This design was run with modified .lib files in place of the original ASAP7 PDK's. Gate delays, capacitances and power were changed (see the excerpt below), so these are not the results of the original ASAP7. The PDK's .lef, .gds and wire RC files are unchanged.

[src/rtl/int_mul_pkg.sv]
// Shared constants and helpers for the iterative integer multiplier.
package int_mul_pkg;

    localparam int DEFAULT_WIDTH = 24;

    // The counter is one bit wider than needed so it can reach WIDTH-1 for any legal WIDTH.
    function automatic int cnt_bits(input int width);
        return $clog2(width) + 1;
    endfunction

endpackage

[src/rtl/int_mul.sv]
// Iterative radix-2 unsigned multiplier: WIDTH x WIDTH -> 2*WIDTH product over WIDTH cycles,
// with a start/valid handshake.
module int_mul
    import int_mul_pkg::*;
#(
    parameter int WIDTH = DEFAULT_WIDTH
) (
    input  logic               clk_i,
    input  logic               reset_i,
    input  logic               start_i,
    input  logic [WIDTH-1:0]   a_i,
    input  logic [WIDTH-1:0]   b_i,
    output logic [2*WIDTH-1:0] p_o,
    output logic               valid_o,
    output logic               busy_o
);

    localparam int CW = cnt_bits(WIDTH);

    typedef enum logic [1:0] {
        IDLE,
        CALC,
        DONE
    } mul_state_e;

    mul_state_e state, state_next;

    logic [WIDTH-1:0] mcand;
    logic [WIDTH-1:0] mplier;
    logic [WIDTH:0]   acc;
    logic [WIDTH:0]   sum;
    logic [WIDTH:0]   addend;
    logic [CW-1:0]    cnt;
    logic             accept;
    logic             last_iter;

    always_ff @(posedge clk_i) begin
        if (reset_i) begin
            state <= IDLE;
        end else begin
            state <= state_next;
        end
    end

    always_comb begin
        state_next = state;
        accept     = 1'b0;
        busy_o     = 1'b0;
        valid_o    = 1'b0;
        case (state)
            IDLE: begin
                if (start_i) begin
                    accept     = 1'b1;
                    state_next = CALC;
                end
            end
            CALC: begin
                busy_o = 1'b1;
                if (last_iter) begin
                    state_next = DONE;
                end
            end
            DONE: begin
                valid_o = 1'b1;
                if (start_i) begin
                    accept     = 1'b1;
                    state_next = CALC;
                end else begin
                    state_next = IDLE;
                end
            end
            default: state_next = IDLE;
        endcase
    end

    // acc[WIDTH] is always zero after a shift, so adding the full acc equals adding its low WIDTH bits.
    assign addend    = mplier[0] ? {1'b0, mcand} : '0;
    assign sum       = acc + addend;
    assign last_iter = (cnt == CW'(WIDTH - 1));

    always_ff @(posedge clk_i) begin
        if (reset_i) begin
            mcand  <= '0;
            mplier <= '0;
            acc    <= '0;
            cnt    <= '0;
            p_o    <= '0;
        end else if (accept) begin
            mcand  <= a_i;
            mplier <= b_i;
            acc    <= '0;
            cnt    <= '0;
        end else if (state == CALC) begin
            acc    <= {1'b0, sum[WIDTH:1]};
            mplier <= {sum[0], mplier[WIDTH-1:1]};
            cnt    <= cnt + CW'(1);
            // Latch the final shifted value so p_o holds through IDLE and the next CALC.
            if (last_iter) begin
                p_o <= {sum, mplier[WIDTH-1:1]};
            end
        end
    end

endmodule
[config.mk]
export PLATFORM = asap7
export DESIGN_NAME = int_mul
export DESIGN_NICKNAME = d
export VERILOG_FILES = /design/src/rtl/int_mul_pkg.sv /design/src/rtl/int_mul.sv
export SDC_FILE = /design/constraint.sdc
export NUM_CORES = 1
export LEC_CHECK = 0
export BUFFER_PORTS_ARGS = -buffer_cell BUFx2_ASAP7_75t_R
export CELL_PAD_IN_SITES_DETAIL_PLACEMENT = 0
export CELL_PAD_IN_SITES_GLOBAL_PLACEMENT = 1
export CORE_UTILIZATION = 51
export CORNER = TC
export CTS_CLUSTER_DIAMETER = 5
export DETAILED_ROUTE_END_ITERATION = 8
export GPL_ROUTABILITY_DRIVEN = 0
export PLACE_DENSITY = 0.92
export SLEW_MARGIN = 10
export SYNTH_ARGS = -nofsm -noshare
export SYNTH_HDL_FRONTEND = slang
export SYNTH_SLANG_ARGS = --single-unit
export TC_NLDM_LIB_FILES = /design/modified/asap7sc7p5t_AO_RVT_TT_nldm_211120.lib /design/modified/asap7sc7p5t_INVBUF_RVT_TT_nldm_220122.lib /design/modified/asap7sc7p5t_OA_RVT_TT_nldm_211120.lib /design/modified/asap7sc7p5t_SIMPLE_RVT_TT_nldm_211120.lib /design/modified/asap7sc7p5t_SEQ_RVT_TT_nldm_220123.lib
[constraint.sdc]
# times in ps, capacitances in fF
create_clock -name clk_i -period 1120 [get_ports clk_i]
set_input_delay 280 -clock clk_i [delete_from_list [all_inputs] [get_ports clk_i]]
set_output_delay 280 -clock clk_i [all_outputs]
set_load 1 [all_outputs]
[asap7_excerpts/config.mk]
# Some lines of asap7/config.mk
# A value set with ?= is a default, which the design's own settings replace.
export DONT_USE_CELLS          = *x1p*_ASAP7* *xp*_ASAP7*
export DONT_USE_CELLS          += SDF* ICG*
export MIN_ROUTING_LAYER       ?= M2
export MIN_CLK_ROUTING_LAYER   ?= M4
export MAX_ROUTING_LAYER       ?= M7
[asap7_excerpts/tech.lef]
# Some lines of asap7/lef/asap7_tech_1x_201209.lef
LAYER M2
  TYPE ROUTING ;
  DIRECTION HORIZONTAL ;
  WIDTH 0.018 ;
  PITCH 0.045 0.036 ;
END M2
LAYER M3
  TYPE ROUTING ;
  DIRECTION VERTICAL ;
  PITCH 0.036 ;
  WIDTH 0.018 ;
END M3
LAYER M4
  TYPE ROUTING ;
  DIRECTION HORIZONTAL ;
  PITCH 0.048 ;
  WIDTH 0.024 ;
END M4
LAYER M5
  TYPE ROUTING ;
  DIRECTION VERTICAL ;
  PITCH 0.048 ;
  WIDTH 0.024 ;
END M5
LAYER M6
  TYPE ROUTING ;
  DIRECTION HORIZONTAL ;
  PITCH 0.064 ;
  WIDTH 0.032 ;
END M6
LAYER M7
  TYPE ROUTING ;
  DIRECTION VERTICAL ;
  PITCH 0.064 ;
  WIDTH 0.032 ;
  TYPE ROUTING ;
  DIRECTION VERTICAL ;
END M7
# Some lines of asap7/lef/asap7sc7p5t_28_R_1x_220121a.lef
SITE asap7sc7p5t
  CLASS CORE ;
  SIZE 0.054 BY 0.270 ;
END asap7sc7p5t
[asap7_excerpts/setRC.tcl]
# Some lines of asap7/setRC.tcl
# kohm/um and fF/um, for estimates until the routed wires are extracted.
set_layer_rc -layer M2 -resistance 4.62311E-02 -capacitance 1.84542E-01
set_layer_rc -layer M3 -resistance 3.63251E-02 -capacitance 1.53955E-01
set_layer_rc -layer M4 -resistance 2.03083E-02 -capacitance 1.89434E-01
set_layer_rc -layer M5 -resistance 1.93005E-02 -capacitance 1.71593E-01
set_layer_rc -layer M6 -resistance 1.18619E-02 -capacitance 1.76146E-01
set_layer_rc -layer M7 -resistance 1.25311E-02 -capacitance 1.47030E-01
set_wire_rc -signal -resistance 3.23151E-02 -capacitance 1.73323E-01
set_wire_rc -clock -resistance 5.13971E-02 -capacitance 1.44549E-01
[asap7_excerpts/modified/cells.lib]
/* modified .lib (not the original values) */
/* Excerpt of the modified library that the flow read. It holds, for a selection of cell families,
   the type with the most instances after synthesis of the first run. It also covers part of the
   worst setup path after synthesis of the first run. Delay tables are given for some arcs of that
   path, cut to the rows and columns near its slews and loads. Where several tables fit an arc's
   edges, the slowest sets its delay; tables that set no delay on this path are left out. Further
   tables are examples, with their first few index points only. All files have the units and
   conditions of the first. Other cells, attributes and tables are omitted. */
/* /design/modified/asap7sc7p5t_AO_RVT_TT_nldm_211120.lib (modified) */
library (asap7sc7p5t_AO_RVT_TT_nldm_211120) {
  delay_model : table_lookup;
  capacitive_load_unit (1,ff);
  leakage_power_unit : "1pW";
  time_unit : "1ps";
  voltage_unit : "1V";
  nom_voltage : 0.7;
  lu_table_template (delay_template_7x7_x1) {
    variable_1 : input_net_transition;
    variable_2 : total_output_net_capacitance;
  }
  cell (AO21x1_ASAP7_75t_R) {
    area : 0.08748;
    leakage_power () {
      value : 97.0664;
    }
    pin (Y) {
      direction : output;
      function : "(A1 * A2) + (B)";
    }
    pin (A1) {
      direction : input;
      capacitance : 0.483742;
    }
    pin (A2) {
      direction : input;
      capacitance : 0.495917;
    }
    pin (B) {
      direction : input;
      capacitance : 0.496541;
    }
  }
  cell (AO22x1_ASAP7_75t_R) {
    area : 0.13122;
    pin (Y) {
      direction : output;
      function : "(A1 * A2) + (B1 * B2)";
      timing () {
        related_pin : "B2";
        timing_sense : positive_unate;
        timing_type : combinational;
        when : "(!A1 * A2 * B1)";
        cell_fall (delay_template_7x7_x1) {
          index_1 ("10, 20");
          index_2 ("2.88, 5.76, 11.52");
          values ( \
            "35.3274, 45.4527, 65.0152", \
            "38.4695, 48.693, 68.1983" \
          );
        }
      }
    }
    pin (A1) {
      direction : input;
      capacitance : 0.324759;
    }
    pin (A2) {
      direction : input;
      capacitance : 0.355461;
    }
    pin (B1) {
      direction : input;
      capacitance : 0.345331;
    }
    pin (B2) {
      direction : input;
      capacitance : 0.368395;
    }
  }
}
/* /design/modified/asap7sc7p5t_INVBUF_RVT_TT_nldm_220122.lib (modified) */
library (asap7sc7p5t_INVBUF_RVT_TT_nldm_211120) {
  lu_table_template (delay_template_7x7_x1) {
    variable_1 : input_net_transition;
    variable_2 : total_output_net_capacitance;
  }
  power_lut_template (power_template_7x7_x1) {
    variable_1 : input_transition_time;
    variable_2 : total_output_net_capacitance;
  }
  cell (BUFx2_ASAP7_75t_R) {
    area : 0.0729;
    leakage_power () {
      value : 151.433;
    }
    pin (Y) {
      direction : output;
      function : "A";
      timing () {
        related_pin : "A";
        timing_sense : positive_unate;
        timing_type : combinational;
        cell_fall (delay_template_7x7_x1) {
          index_1 ("20, 40, 80, 160");
          index_2 ("2.88, 5.76, 11.52, 23.04");
          values ( \
            "30.842, 36.8178, 48.0656, 69.7549", \
            "38.4348, 44.5116, 55.6869, 77.2797", \
            "48.9264, 55.3159, 66.6119, 88.3919", \
            "63.4855, 70.3379, 81.9193, 103.674" \
          );
        }
      }
      internal_power () {
        related_pin : "A";
        rise_power (power_template_7x7_x1) {
          index_1 ("5, 10");
          index_2 ("1.44, 2.88, 5.76");
          values ( \
            "0.203338, 0.213062, 0.221843", \
            "0.199073, 0.20799, 0.217934" \
          );
        }
      }
    }
    pin (A) {
      direction : input;
      capacitance : 0.528936;
    }
  }
  cell (INVx1_ASAP7_75t_R) {
    area : 0.04374;
    leakage_power () {
      value : 68.5528;
    }
    pin (Y) {
      direction : output;
      function : "!A";
      timing () {
        related_pin : "A";
        timing_sense : negative_unate;
        timing_type : combinational;
        cell_fall (delay_template_7x7_x1) {
          index_1 ("20, 40, 80, 160");
          index_2 ("0.72, 1.44, 2.88, 5.76");
          values ( \
            "13.3401, 17.6541, 24.2902, 36.56", \
            "17.5151, 23.5258, 32.4498, 46.2647", \
            "22.9119, 31.3076, 43.8195, 62.2281", \
            "29.7244, 41.2353, 58.5625, 84.1214" \
          );
        }
      }
    }
    pin (A) {
      direction : input;
      capacitance : 0.483544;
    }
  }
}
/* /design/modified/asap7sc7p5t_OA_RVT_TT_nldm_211120.lib (modified) */
library (asap7sc7p5t_OA_RVT_TT_nldm_211120) {
  lu_table_template (delay_template_7x7_x1) {
    variable_1 : input_net_transition;
    variable_2 : total_output_net_capacitance;
  }
  power_lut_template (power_template_7x7_x1) {
    variable_1 : input_transition_time;
    variable_2 : total_output_net_capacitance;
  }
  cell (OA211x2_ASAP7_75t_R) {
    area : 0.11664;
    leakage_power () {
      value : 136.264;
    }
    pin (Y) {
      direction : output;
      function : "(A1 * B * C) + (A2 * B * C)";
      internal_power () {
        related_pin : "C";
        when : "(!A1 * A2 * B)";
        rise_power (power_template_7x7_x1) {
          index_1 ("5, 10, 20");
          index_2 ("1.44, 2.88, 5.76");
          values ( \
            "0.218941, 0.226133, 0.235321", \
            "0.216648, 0.224002, 0.233821", \
            "0.215015, 0.221804, 0.231034" \
          );
        }
      }
    }
    pin (A1) {
      direction : input;
      capacitance : 0.429521;
    }
    pin (A2) {
      direction : input;
      capacitance : 0.454879;
    }
    pin (B) {
      direction : input;
      capacitance : 0.346555;
    }
    pin (C) {
      direction : input;
      capacitance : 0.35592;
    }
  }
  cell (OA21x2_ASAP7_75t_R) {
    area : 0.10206;
    pin (Y) {
      direction : output;
      function : "(A1 * B) + (A2 * B)";
      timing () {
        related_pin : "A2";
        timing_sense : positive_unate;
        timing_type : combinational;
        cell_fall (delay_template_7x7_x1) {
          index_1 ("10, 20, 40, 80");
          index_2 ("1.44, 2.88");
          values ( \
            "40.4316, 46.0095", \
            "45.5041, 51.0798", \
            "55.194, 60.802", \
            "69.1159, 75.069" \
          );
        }
      }
    }
    pin (A1) {
      direction : input;
      capacitance : 0.488122;
    }
    pin (A2) {
      direction : input;
      capacitance : 0.514704;
    }
    pin (B) {
      direction : input;
      capacitance : 0.503936;
    }
  }
}
/* /design/modified/asap7sc7p5t_SIMPLE_RVT_TT_nldm_211120.lib (modified) */
library (asap7sc7p5t_SIMPLE_RVT_TT_nldm_211120) {
  lu_table_template (delay_template_7x7_x1) {
    variable_1 : input_net_transition;
    variable_2 : total_output_net_capacitance;
  }
  cell (AND2x2_ASAP7_75t_R) {
    area : 0.08748;
    leakage_power () {
      value : 206.705;
    }
    pin (Y) {
      direction : output;
      function : "(A * B)";
    }
    pin (A) {
      direction : input;
      capacitance : 0.45916;
    }
    pin (B) {
      direction : input;
      capacitance : 0.500006;
    }
  }
  cell (AND4x1_ASAP7_75t_R) {
    area : 0.10206;
    pin (Y) {
      direction : output;
      function : "(A * B * C * D)";
      timing () {
        related_pin : "D";
        timing_sense : positive_unate;
        timing_type : combinational;
        cell_fall (delay_template_7x7_x1) {
          index_1 ("10, 20, 40");
          index_2 ("0.72, 1.44");
          values ( \
            "19.1656, 22.1497", \
            "23.1324, 26.0668", \
            "29.5404, 32.5902" \
          );
        }
      }
    }
    pin (A) {
      direction : input;
      capacitance : 0.564889;
    }
    pin (B) {
      direction : input;
      capacitance : 0.524895;
    }
    pin (C) {
      direction : input;
      capacitance : 0.521839;
    }
    pin (D) {
      direction : input;
      capacitance : 0.53939;
    }
  }
  cell (FAx1_ASAP7_75t_R) {
    area : 0.20412;
    pin (CON) {
      direction : output;
      function : "(!A * !B) + (!A * !CI) + (!B * !CI)";
      timing () {
        related_pin : "B";
        timing_sense : negative_unate;
        timing_type : combinational;
        when : "(!A * CI)";
        cell_rise (delay_template_7x7_x1) {
          index_1 ("10, 20, 40, 80");
          index_2 ("0.72, 1.44, 2.88");
          values ( \
            "31.5062, 39.8461, 56.1777", \
            "35.9948, 44.4132, 60.7544", \
            "44.8976, 53.4661, 69.8096", \
            "58.4402, 69.7638, 88.9025" \
          );
        }
      }
    }
    pin (SN) {
      direction : output;
      function : "(A * B * !CI) + (A * !B * CI) + (!A * B * CI) + (!A * !B * !CI)";
    }
    pin (A) {
      direction : input;
      capacitance : 1.64426;
    }
    pin (B) {
      direction : input;
      capacitance : 1.79704;
    }
    pin (CI) {
      direction : input;
      capacitance : 1.34501;
    }
  }
  cell (MAJx2_ASAP7_75t_R) {
    area : 0.13122;
    leakage_power () {
      value : 149.447;
    }
    pin (Y) {
      direction : output;
      function : "(A * B) + (A * C) + (B * C)";
    }
    pin (A) {
      direction : input;
      capacitance : 0.537856;
    }
    pin (B) {
      direction : input;
      capacitance : 1.01494;
    }
    pin (C) {
      direction : input;
      capacitance : 0.863109;
    }
  }
  cell (NAND2x1_ASAP7_75t_R) {
    area : 0.08748;
    leakage_power () {
      value : 76.6378;
    }
    pin (Y) {
      direction : output;
      function : "(!A) + (!B)";
      timing () {
        related_pin : "A";
        timing_sense : negative_unate;
        timing_type : combinational;
        cell_rise (delay_template_7x7_x1) {
          index_1 ("5, 10, 20");
          index_2 ("0.72, 1.44");
          values ( \
            "11.6224, 14.9423", \
            "13.5436, 16.9725", \
            "17.6408, 21.005" \
          );
        }
      }
    }
    pin (A) {
      direction : input;
      capacitance : 0.901067;
    }
    pin (B) {
      direction : input;
      capacitance : 0.901201;
    }
  }
  cell (NOR2x1_ASAP7_75t_R) {
    area : 0.08748;
    leakage_power () {
      value : 110.785;
    }
    pin (Y) {
      direction : output;
      function : "(!A * !B)";
      timing () {
        related_pin : "A";
        timing_sense : negative_unate;
        timing_type : combinational;
        cell_rise (delay_template_7x7_x1) {
          index_1 ("5, 10, 20");
          index_2 ("0.72, 1.44, 2.88");
          values ( \
            "10.5406, 13.727, 20.0043", \
            "12.2483, 15.4599, 21.7698", \
            "14.9596, 18.5332, 24.877" \
          );
        }
      }
    }
    pin (A) {
      direction : input;
      capacitance : 0.700952;
    }
    pin (B) {
      direction : input;
      capacitance : 0.712026;
    }
  }
  cell (OR2x2_ASAP7_75t_R) {
    area : 0.08748;
    leakage_power () {
      value : 177.219;
    }
    pin (Y) {
      direction : output;
      function : "(A) + (B)";
    }
    pin (A) {
      direction : input;
      capacitance : 0.450978;
    }
    pin (B) {
      direction : input;
      capacitance : 0.46348;
    }
  }
  cell (OR4x1_ASAP7_75t_R) {
    area : 0.10206;
    pin (Y) {
      direction : output;
      function : "(A) + (B) + (C) + (D)";
      timing () {
        related_pin : "C";
        timing_sense : positive_unate;
        timing_type : combinational;
        cell_fall (delay_template_7x7_x1) {
          index_1 ("5, 10, 20, 40");
          index_2 ("0.72, 1.44");
          values ( \
            "63.6724, 70.8655", \
            "65.5291, 72.7343", \
            "69.1073, 76.3394", \
            "75.9365, 83.1454" \
          );
        }
      }
    }
    pin (A) {
      direction : input;
      capacitance : 0.530596;
    }
    pin (B) {
      direction : input;
      capacitance : 0.491151;
    }
    pin (C) {
      direction : input;
      capacitance : 0.487522;
    }
    pin (D) {
      direction : input;
      capacitance : 0.504836;
    }
  }
  cell (XNOR2x2_ASAP7_75t_R) {
    area : 0.16038;
    leakage_power () {
      value : 333.517;
    }
    pin (Y) {
      direction : output;
      function : "(A * B) + (!A * !B)";
      timing () {
        related_pin : "A";
        timing_sense : positive_unate;
        timing_type : combinational;
        when : "B";
        cell_rise (delay_template_7x7_x1) {
          index_1 ("5, 10");
          index_2 ("1.44, 2.88, 5.76");
          values ( \
            "23.2379, 27.1596, 33.8944", \
            "24.4631, 28.3843, 35.1205" \
          );
        }
      }
    }
    pin (A) {
      direction : input;
      capacitance : 0.710038;
    }
    pin (B) {
      direction : input;
      capacitance : 0.686454;
    }
  }
}
/* /design/modified/asap7sc7p5t_SEQ_RVT_TT_nldm_220123.lib (modified) */
library (asap7sc7p5t_SEQ_RVT_TT_nldm_220123) {
  lu_table_template (delay_template_7x7) {
    variable_1 : input_net_transition;
    variable_2 : total_output_net_capacitance;
  }
  power_lut_template (passive_power_template_7x1) {
    variable_1 : input_transition_time;
  }
  cell (DFFHQNx1_ASAP7_75t_R) {
    area : 0.2916;
    leakage_power () {
      value : 294.063;
    }
    pin (QN) {
      direction : output;
      function : "IQN";
      timing () {
        related_pin : "CLK";
        timing_sense : non_unate;
        timing_type : rising_edge;
        cell_fall (delay_template_7x7) {
          index_1 ("5, 10");
          index_2 ("1.44, 2.88, 5.76");
          values ( \
            "74.4248, 86.649, 104.916", \
            "76.9788, 89.2042, 107.471" \
          );
        }
      }
    }
    pin (CLK) {
      direction : input;
      capacitance : 0.465241;
      internal_power () {
        when : "(!D * !QN)";
        fall_power (passive_power_template_7x1) {
          index_1 ("5, 10, 20");
          values ( \
            "0.395948, 0.393579, 0.389509" \
          );
        }
      }
    }
    pin (D) {
      direction : input;
      capacitance : 0.547646;
    }
    ff (IQN,IQNN) {
      clocked_on : "CLK";
      next_state : "!D";
    }
  }
}
(results with the modified .lib)
; After elaboration in Yosys (flattened, before gate mapping)
; Cells that the tools add are included.
[word_totals]
register_bits = 128
elab_cells = 31
input_bits = 51
[classes]
addsub = 2
eq_ne = 5
n_reduce_logical = 6
bitwise = 1
n_mux = 11
[op_table]
columns = operator, count
row1 = $mux 24, 3
row2 = $add 24x24->25, 1
row3 = $add 6x1->6 const B, 1
row4 = $eq 6x5->1 const B, 1
row5 = $pmux 2 s3, 1
row6 = $mux 1, 5
row7 = $mux 2, 2
row8 = $ne 2x2->1 const B, 2
row9 = $reduce_or 2->1, 2
row10 = $reduce_and 3->1, 1
row11 = $eq 2x1->1 const B, 1
row12 = $eq 2x2->1 const B, 1
row13 = $logic_not 2->1, 1
row14 = $reduce_and 2->1, 1
row15 = $reduce_bool 2->1, 1
row16 = $not 1->1, 1

; Longest topological paths before layout
; Gate-level depths: netlist of the first run.
[logic_depth]
ltp_word = 5
ltp_mapped = 16
ltp_nobuf = 10

; Worst setup path after synthesis of the first run
; No wires, ideal clock.
[synth_timing]
path_kind = register to register
from = register mplier[0]
to = register p_o[45]
t_arrival_ps = 763.5
path_slack_ps = 348.2
stages_incl_launch_ff = 16
path_buffers = 5
cell_sequence = DFFHQNx1 BUFx2 BUFx2 BUFx2 BUFx2 BUFx2 OR2x2 FAx1 INVx1 OA21x2 OR3x1 AO33x2 AO22x1 OA21x2 OR4x1 AND4x1
[synth_between]
elab_chain_cells = 2
[synth_lines]
columns = item, line
row1 = from (decl), int_mul.sv:29  ; logic [WIDTH-1:0] mplier;
row2 = from (signal assigned), int_mul.sv:90  ; mplier <= b_i;
row3 = from (signal assigned), int_mul.sv:95  ; mplier <= {sum[0], mplier[WIDTH-1:1]};
row4 = $mux 24, int_mul.sv:77  ; assign addend = mplier[0] ? {1'b0, mcand} : '0;
row5 = $add 24x24->25, int_mul.sv:78  ; assign sum = acc + addend;
row6 = to (signal assigned), int_mul.sv:99  ; p_o <= {sum, mplier[WIDTH-1:1]};
row7 = to (decl), int_mul.sv:13  ; output logic [2*WIDTH-1:0] p_o,
; Every way passes these cells.
; A chain may end at the register's enable or synchronous reset.

; Worst setup path after layout of the first run
[layout_timing]
from = register mplier[0]
to = register acc[21]
[layout_between]
elab_chain_cells = 2
[layout_lines]
columns = item, line
row1 = $mux 24, int_mul.sv:77
row2 = $add 24x24->25, int_mul.sv:78
row3 = to (signal assigned), int_mul.sv:94  ; acc <= {1'b0, sum[WIDTH:1]};
row4 = to (decl), int_mul.sv:30  ; logic [WIDTH:0] acc;
; Every way passes these cells.

; Cells and area after synthesis of the first run, for the excerpt's cell types
[synth_cells_by_type]
columns = cell_type, count, area_um2
row1 = BUFx2, 129, 9.404
row2 = DFFHQNx1, 128, 37.325
row3 = INVx1, 113, 4.943
row4 = OA211x2, 90, 10.498
row5 = OR2x2, 67, 5.861
row6 = AO21x1, 65, 5.686
row7 = NAND2x1, 63, 5.511
row8 = XNOR2x2, 56, 8.981
row9 = OA21x2, 39, 3.980
row10 = AND2x2, 39, 3.412
row11 = NOR2x1, 31, 2.712
row12 = OR4x1, 26, 2.654
row13 = MAJx2, 21, 2.756
row14 = AND4x1, 9, 0.919
row15 = AO22x1, 6, 0.787
row16 = FAx1, 1, 0.204
row17 = other types (24), 176, 19.887
row18 = total, 1059, 125.519

; Worst setup path after synthesis of the first run, arc by arc
; No wires, ideal clock.
[synth_launch]
path_kind = register to register
launch_clock_arrival_ps = 0.0
[synth_arcs]
columns = cell_type, pins, edges, input_slew_ps, output_load_fF, cell_delay_ps
row1 = DFFHQNx1, CLK to QN, rise to fall, 0.0, 4.12, 92.0
row2 = BUFx2, A to Y, fall to fall, 62.9, 5.03, 49.1
row3 = BUFx2, A to Y, fall to fall, 26.3, 5.33, 38.3
row4 = BUFx2, A to Y, fall to fall, 25.9, 5.72, 39.0
row5 = BUFx2, A to Y, fall to fall, 27.3, 6.13, 40.3
row6 = BUFx2, A to Y, fall to fall, 28.9, 7.19, 43.0
row7 = OR2x2, A to Y, fall to fall, 32.9, 1.80, 55.1
row8 = FAx1, B to CON, fall to rise, 23.6, 1.17, 42.9
row9 = INVx1, A to Y, rise to fall, 68.0, 1.90, 32.6
row10 = OA21x2, A2 to Y, fall to fall, 36.7, 0.49, 49.9
row11 = OR3x1, C to Y, fall to fall, 14.9, 0.91, 55.0
row12 = AO33x2, A3 to Y, fall to fall, 25.2, 1.29, 48.4
row13 = AO22x1, B2 to Y, fall to fall, 15.5, 3.03, 37.6
row14 = OA21x2, A2 to Y, fall to fall, 26.9, 1.69, 49.8
row15 = OR4x1, C to Y, fall to fall, 20.0, 0.53, 67.2
row16 = AND4x1, D to Y, fall to fall, 23.1, 0.54, 23.4
[synth_capture]
t_arrival_ps = 763.5
t_required_ps = 1111.7
path_slack_ps = 348.2

(results with the modified .lib)
==> results.yml, run 1 <==
run_status:
  status: "complete, no violations"
synthesis:
  syn_area_per_cell_um2: 0.119
  yosysWarnings: 1
  synth_sequential_area_ratio: 0.297
  synth.distinct_cells: 40
  postSynthCellCount: 1059
  ys_ff_latch: 128
  syn_nets: 1111
  netlist_area_um2: 126
clocking:
  cts_hold_buf: 0
  cts-resized-gates: 0
  post_cts.repair.setup_buffers: 0
  cts_tree: "built"
  cts.sinks: 128
  h-tree-depth: 4
  cts_root_buf: "BUFx4"
  path_clk_slew_ps: 18
  clk_latency_ps: 102
  cts_made_buffers: 17
  clk_path_buf_depth: 2
setup_path:
  cp_data_arrival_time_ps: 870
  critical_path.max_stage_delay_ps: 189
  cp_num_buf_inv: 1
  timing.critical_path.from: "mplier[0]"
  r2r-end: "acc[21]"
  ff2ff_setup_slack_ps: 338
  path_class: "reg2reg"
  crit_fanout: 55
  start_kind: "flop"
  crit_chain: "OR3x1 > FAx1 > INVx1 > OA21x2 > OR3x1 > AO33x2 > AO22x1 > OA21x2 > OR4x1 > AND4x1"
  crit_required_ps: 1208
  reg2reg_from: "mplier[0]"
  path_delay_family: "simple AND/OR/NAND/NOR gates"
  ff2ff_path_depth: 10
  end_kind: "flop"
  critical_path.slowest_cell: "DFFHQNx3"
timing:
  finalCritPeriodShare: 0.698
  max_slew_margin: 0.294
  max_freq_mhz: 1280
  fin_worst_skew_ps: 10.7
  tightest_slew_ps: 226
  tns_ps: 0
  fin_ws_ps: 338
  setup_viol: 0
  rsz0062_at_grt: "false"
  hold_viol_final: 0
  drv_slew: 0
  period_needed_ps: 782
hold_path:
  min_from: "cnt[3]"
  whs_path_depth: 2
  hold_path_class: "reg2reg"
  hold_end: "cnt[3]"
layout:
  num-nets-final: 1099
  final_layout_size_suffix_gt1_frac: 0.453
  area.growth.synth_to_final_pct: 5.80
  final_cell_mix: "127 x DFFHQNx1, 112 x INVx1, 100 x BUFx2"
  post-route-util: 0.551
  final_common_cell: "DFFHQNx1"
  diodes: 0
detailed_routing:
  dr_wl_m4_um: 223
  drtAntennaViolNets: 0
  via_per_inst: 7.73
  via_count: 9076
  wl_per_cell_um: 2.17
  drt_iter0_markers: 260
  drc: 0
  wl_mm: 2.55
  drt_first_pass_iters: 4
  m3WireLength_mm: 1.22
  m2_length_mm: 1.05
power_and_ir_drop:
  ir_worst_vdd_v: 0.00118
  p_leak_nw: 151
  p_per_area_nw_per_um2: 2330
job:
  max-cap-violations: 0
die:
  die_w_um: 17.7
  start_util: 0.521
  ios: 101
  fp.dieH_um: 17.7
  num_rows: 57
  core-area_um2: 241
  die-area_um2: 313
global_route:
  grt_overflow: 0
  grt_pass1_wl_mm: 4.00
  grt_max_degree: 77
  grt_use_total: 0.0970
  grt_pass1_vias: 7986
place:
  io_buffers: 100
  post-place-ws_ps: 375
  hpwl_mm: 1.73
flip-flops by register name, summed over array words and instances, names as in the netlist:
register	count
cnt	6
state	2
mplier	24
acc	24
p_o	48
mcand	24
cells by family (layout without fill, tap and decap cells):
group	count (synthesis)	after routing	synth area share
simple gates	343	343	0.251
compound gates	254	254	0.230
buf+inv	254	255	0.124
flops	128	128	0.297
xor+xnor	58	58	0.0742
fa+ha+maj	22	22	0.0236
through the flow:
step | power (mW) | cell area (um^2) | cells | hold slack (ps)
after floorplan | 0.157 | 126 | 1059 | 89.2
after CTS | 0.311 | 132 | 1172 | 92.9
after global routing | 0.318 | 133 | 1174 | 95.2
after detailed placement | 0.158 | 126 | 1140 | 92.2
final | 0.310 | 133 | 1174 | 92.5
after global placement | 0.158 | 126 | 1140 | 92.0
worst max-delay path by stage:
stage,to,slack [ps],cells past startpoint
after global placement,acc[21],382,10
after global routing,acc[21],319,10
after floorplan,p_o[45],348,15
after CTS,acc[21],363,10
after detailed placement,acc[21],375,10
final,acc[21],338,10
layout make-up:
| cell class | count | area (um^2) |
|---|---|---|
| Clock buffer | 18 | 3.81 |
| Sequential cell | 128 | 37.4 |
| Multi-Input combinational cell | 677 | 72.7 |
| Tap cell | 114 | 3.32 |
| Fill cell | 1312 | 108 |
| Inverter | 114 | 5.03 |
| Timing Repair Buffer | 109 | 8.54 |
| Clock inverter | 14 | 2.06 |
cell usage after synthesis:
cell type  number  area (um^2)
AND2x2         39         3.41
AND3x1         36         3.15
AND3x2          1        0.102
AND4x1          9        0.919
AND5x1          2        0.233
AO211x2         3        0.700
AO21x1         65         5.69
AO221x1         3        0.437
AO22x1          6        0.787
AO31x2          3        0.700
AO33x2          6        0.875
AOI211x1        2        0.350
AOI21x1        19         2.22
BUFx2         129         9.40
BUFx3           8        0.700
BUFx4f          1        0.117
BUFx6f          2        0.292
DFFHQNx1      128         37.3
FAx1            1        0.204
INVx1         113         4.94
INVx2           1       0.0583
MAJx2          21         2.76
NAND2x1        63         5.51
NAND3x1         5        0.802
NOR2x1         31         2.71
NOR3x1          1        0.160
OA211x2        90         10.5
OA21x2         39         3.98
OA222x2         2        0.350
OA22x2          6        0.875
OA31x2          2        0.437
OAI21x1         7        0.816
OAI22x1         1        0.146
OR2x2          67         5.86
OR3x1          45         3.94
OR4x1          26         2.65
OR5x1          18         2.10
XNOR2x1         1        0.175
XNOR2x2        56         8.98
XOR2x2          1        0.160
tightest hold or removal path, stage by stage (launching register included):
cell and delay (ps):
DFFHQNx1 82, NAND2x1 13, AND3x1 18
per-layer routing:
layer,GRT usage,share of wire
M7,0,0
M6,0,0
M5,0.0242,0.022
M4,0.0215,0.088
M3,0.189,0.48
M2,0.238,0.41
power breakdown:
group	switching [mW]	leakage, nW	internal, mW
clock network	0.0630	8.93	0.0917
registers	0.0108	36.5	0.0985
logic	0.0205	106	0.0253
Note: power is estimated with default switching activity, not from simulation.
==> run 2, diff against run 1 <==
--- a/config.mk
+++ b/config.mk
@@ -8,12 +8,12 @@
 export BUFFER_PORTS_ARGS = -buffer_cell BUFx2_ASAP7_75t_R
 export CELL_PAD_IN_SITES_DETAIL_PLACEMENT = 0
 export CELL_PAD_IN_SITES_GLOBAL_PLACEMENT = 1
-export CORE_UTILIZATION = 51
+export CORE_UTILIZATION = 42
 export CORNER = TC
 export CTS_CLUSTER_DIAMETER = 5
 export DETAILED_ROUTE_END_ITERATION = 8
 export GPL_ROUTABILITY_DRIVEN = 0
-export PLACE_DENSITY = 0.92
+export PLACE_DENSITY = 0.82
 export SLEW_MARGIN = 10
 export SYNTH_ARGS = -nofsm -noshare
 export SYNTH_HDL_FRONTEND = slang
==> constraint.sdc (replaced) <==
# times in ps, capacitances in fF
create_clock -name clk_i -period 669 [get_ports clk_i]
set_input_delay 167.25 -clock clk_i [delete_from_list [all_inputs] [get_ports clk_i]]
set_output_delay 167.25 -clock clk_i [all_outputs]
set_load 1 [all_outputs]
(results with the modified .lib)
==> run 2 against run 1 <==
Net effect:
- clock skew down 0.24 ps
- clock power up 120%
- first-iteration DRC count grew 48%
- cell count grew 1.1%
- register-to-register slack worse by 300 ps
- via count shrank 0.14%
- sequential power up 66%
- die area increased by 19%
- global-route usage shrank 0.98 points
- critical path depth stayed put
- sequential cell count did not move
- wire length rose by 4.0%
- critical path type unchanged
- critical endpoint is now p_o[45]
- largest power group unchanged
- highest routed layer unchanged
==> results.yml, run 2 (synthesis results as in run 1) <==
die:
  num_rows: 63
  fp.dieH_um: 19.3
  core-area_um2: 293
  ios: 101
  die_w_um: 19.3
  start_util: 0.428
  die-area_um2: 372
power_and_ir_drop:
  p_sw_frac: 0.277
  p_per_area_nw_per_um2: 4380
  pwr-share-seq: 0.304
  total_power_mw: 0.594
  internal_power_mw: 0.430
  p_sw_mw: 0.164
  p_leak_nw: 153
  ir_worst_vdd_v: 0.00237
  combPwrFrac: 0.134
  clkPwrFrac: 0.562
clocking:
  cts_tree: "built"
  cts_hold_buf: 0
  cts_made_buffers: 17
  cts.sinks: 128
  post_cts.repair.setup_buffers: 0
  cts_root_buf: "BUFx4"
  h-tree-depth: 4
  cts-resized-gates: 0
  clk_latency_ps: 102
  path_clk_slew_ps: 19
  clk_path_buf_depth: 2
detailed_routing:
  via_per_inst: 7.64
  drc: 0
  drtAntennaViolNets: 0
  drt_first_pass_iters: 4
  wl_per_cell_um: 2.23
  via_count: 9063
  wl_mm: 2.65
  drt_iter0_markers: 386
layout:
  final_layout_size_suffix_gt1_frac: 0.454
  final_cell_mix: "127 x DFFHQNx1, 112 x INVx1, 100 x BUFx2"
  num-nets-final: 1100
  final_cells: 1187
  nFillCells: 1530
  diodes: 0
  regArea_um2: 37.4
  area.growth.synth_to_final_pct: 8.01
  largest_register_ffs: 48
  final_common_cell: "DFFHQNx1"
  multi_input_comb_area_um2: 72.8
  largest_register: "p_o"
setup_path:
  crit_required_ps: 758
  path_class: "reg2reg"
  cp_data_arrival_time_ps: 718
  end_kind: "flop"
  start_kind: "flop"
  crit_fanout: 4
place:
  hpwl_mm: 1.83
  placedCellCount: 1155
  io_buffers: 100
  post-place-ws_ps: 52.3
timing:
  setup_viol: 0
  fin_ws_ps: 39.8
  max_slew_margin: 0.397
  finalCritPeriodShare: 0.941
  tightest_slew_ps: 193
  period_needed_ps: 629
  rsz0062_at_grt: "false"
  fin_worst_skew_ps: 10.5
  drv_slew: 0
  max_freq_mhz: 1590
  hold_viol_final: 0
hold_path:
  hold_path_class: "reg2reg"
run_status:
  status: "complete, no violations"
global_route:
  grt_use_total: 0.0872
  grt_overflow: 0
  grt_pass1_vias: 8080
  grt_max_degree: 114
  grt_pass1_wl_mm: 4.14
job:
  max-cap-violations: 0
run 2: cell types whose count changed in the layout (fill, tap and decap cells not counted), moves of 2 or more:
cell | previous run | this run
CKINVDCx6p67 | 1 | 3
BUFx6f | 0 | 4
BUFx24 | 1 | 5
BUFx16f | 2 | 0
INVx4 | 5 | 0
INVx6 | 5 | 1
CKINVDCx8 | 2 | 5
run 2: metrics by stage:
step / TNS [ps] / util / area (um^2) / hold WS, ps
final: 0 / 0.463 / 136 / 94.7
after global routing: 0 / 0.463 / 136 / 90.6
after floorplan: -33.1 / - / 126 / 89.2
after CTS: 0 / 0.463 / 136 / 93.7
after detailed placement: 0 / 0.434 / 127 / 93.2
after global placement: 0 / 0.434 / 127 / 92.3
run 2: cell type report:
| type | instances | area share |
|---|---|---|
| well taps | 126 | 0.0271 |
| inverters | 114 | 0.0371 |
| repair buffers | 110 | 0.0619 |
| multi-input cells | 677 | 0.537 |
| flip-flops and latches | 128 | 0.276 |
| clock buffers | 22 | 0.0410 |
| clock inverters | 10 | 0.0208 |
run 2: worst paths after layout:
check / from / to / slack, ps / cells after the start
worst max-delay path: mplier[0] / p_o[45] / 40 / 10
worst min-delay path: cnt[3] / cnt[3] / 95 / 2
worst max register to register: mplier[0] / p_o[45] / 40 / 10
worst min register to register: cnt[3] / cnt[3] / 95 / 2
run 2: power by group through the flow:
stage          logic (mW)  registers [mW]  clock network (mW)
4_1_cts            0.0802           0.181               0.337
5_1_grt            0.0843           0.181               0.345
2_1_floorplan      0.0870           0.178                   0
3_5_place_dp       0.0797           0.186                   0
6_report           0.0799           0.181               0.334
3_3_place_gp       0.0795           0.186                   0
run 2: critical path, cell delays in order, from the launching register on:
cell and delay, ps:
DFFHQNx3 108, OR3x1 80, FAx1 56, INVx1 37, OA21x2 53, OR3x1 57
AO33x2 51, AO22x2 36, OA21x2 47, OR4x1 71, AND4x1 23
run 2: metal layers:
metal  up-vias  routed length, um  global-route usage
M5           0                 58              0.0198
M2        4955               1120               0.212
M1        3545                  -                   -
M3         496               1250               0.172
M7           -                  0                   0
M4          67                223              0.0211
M6           0                  0                   0
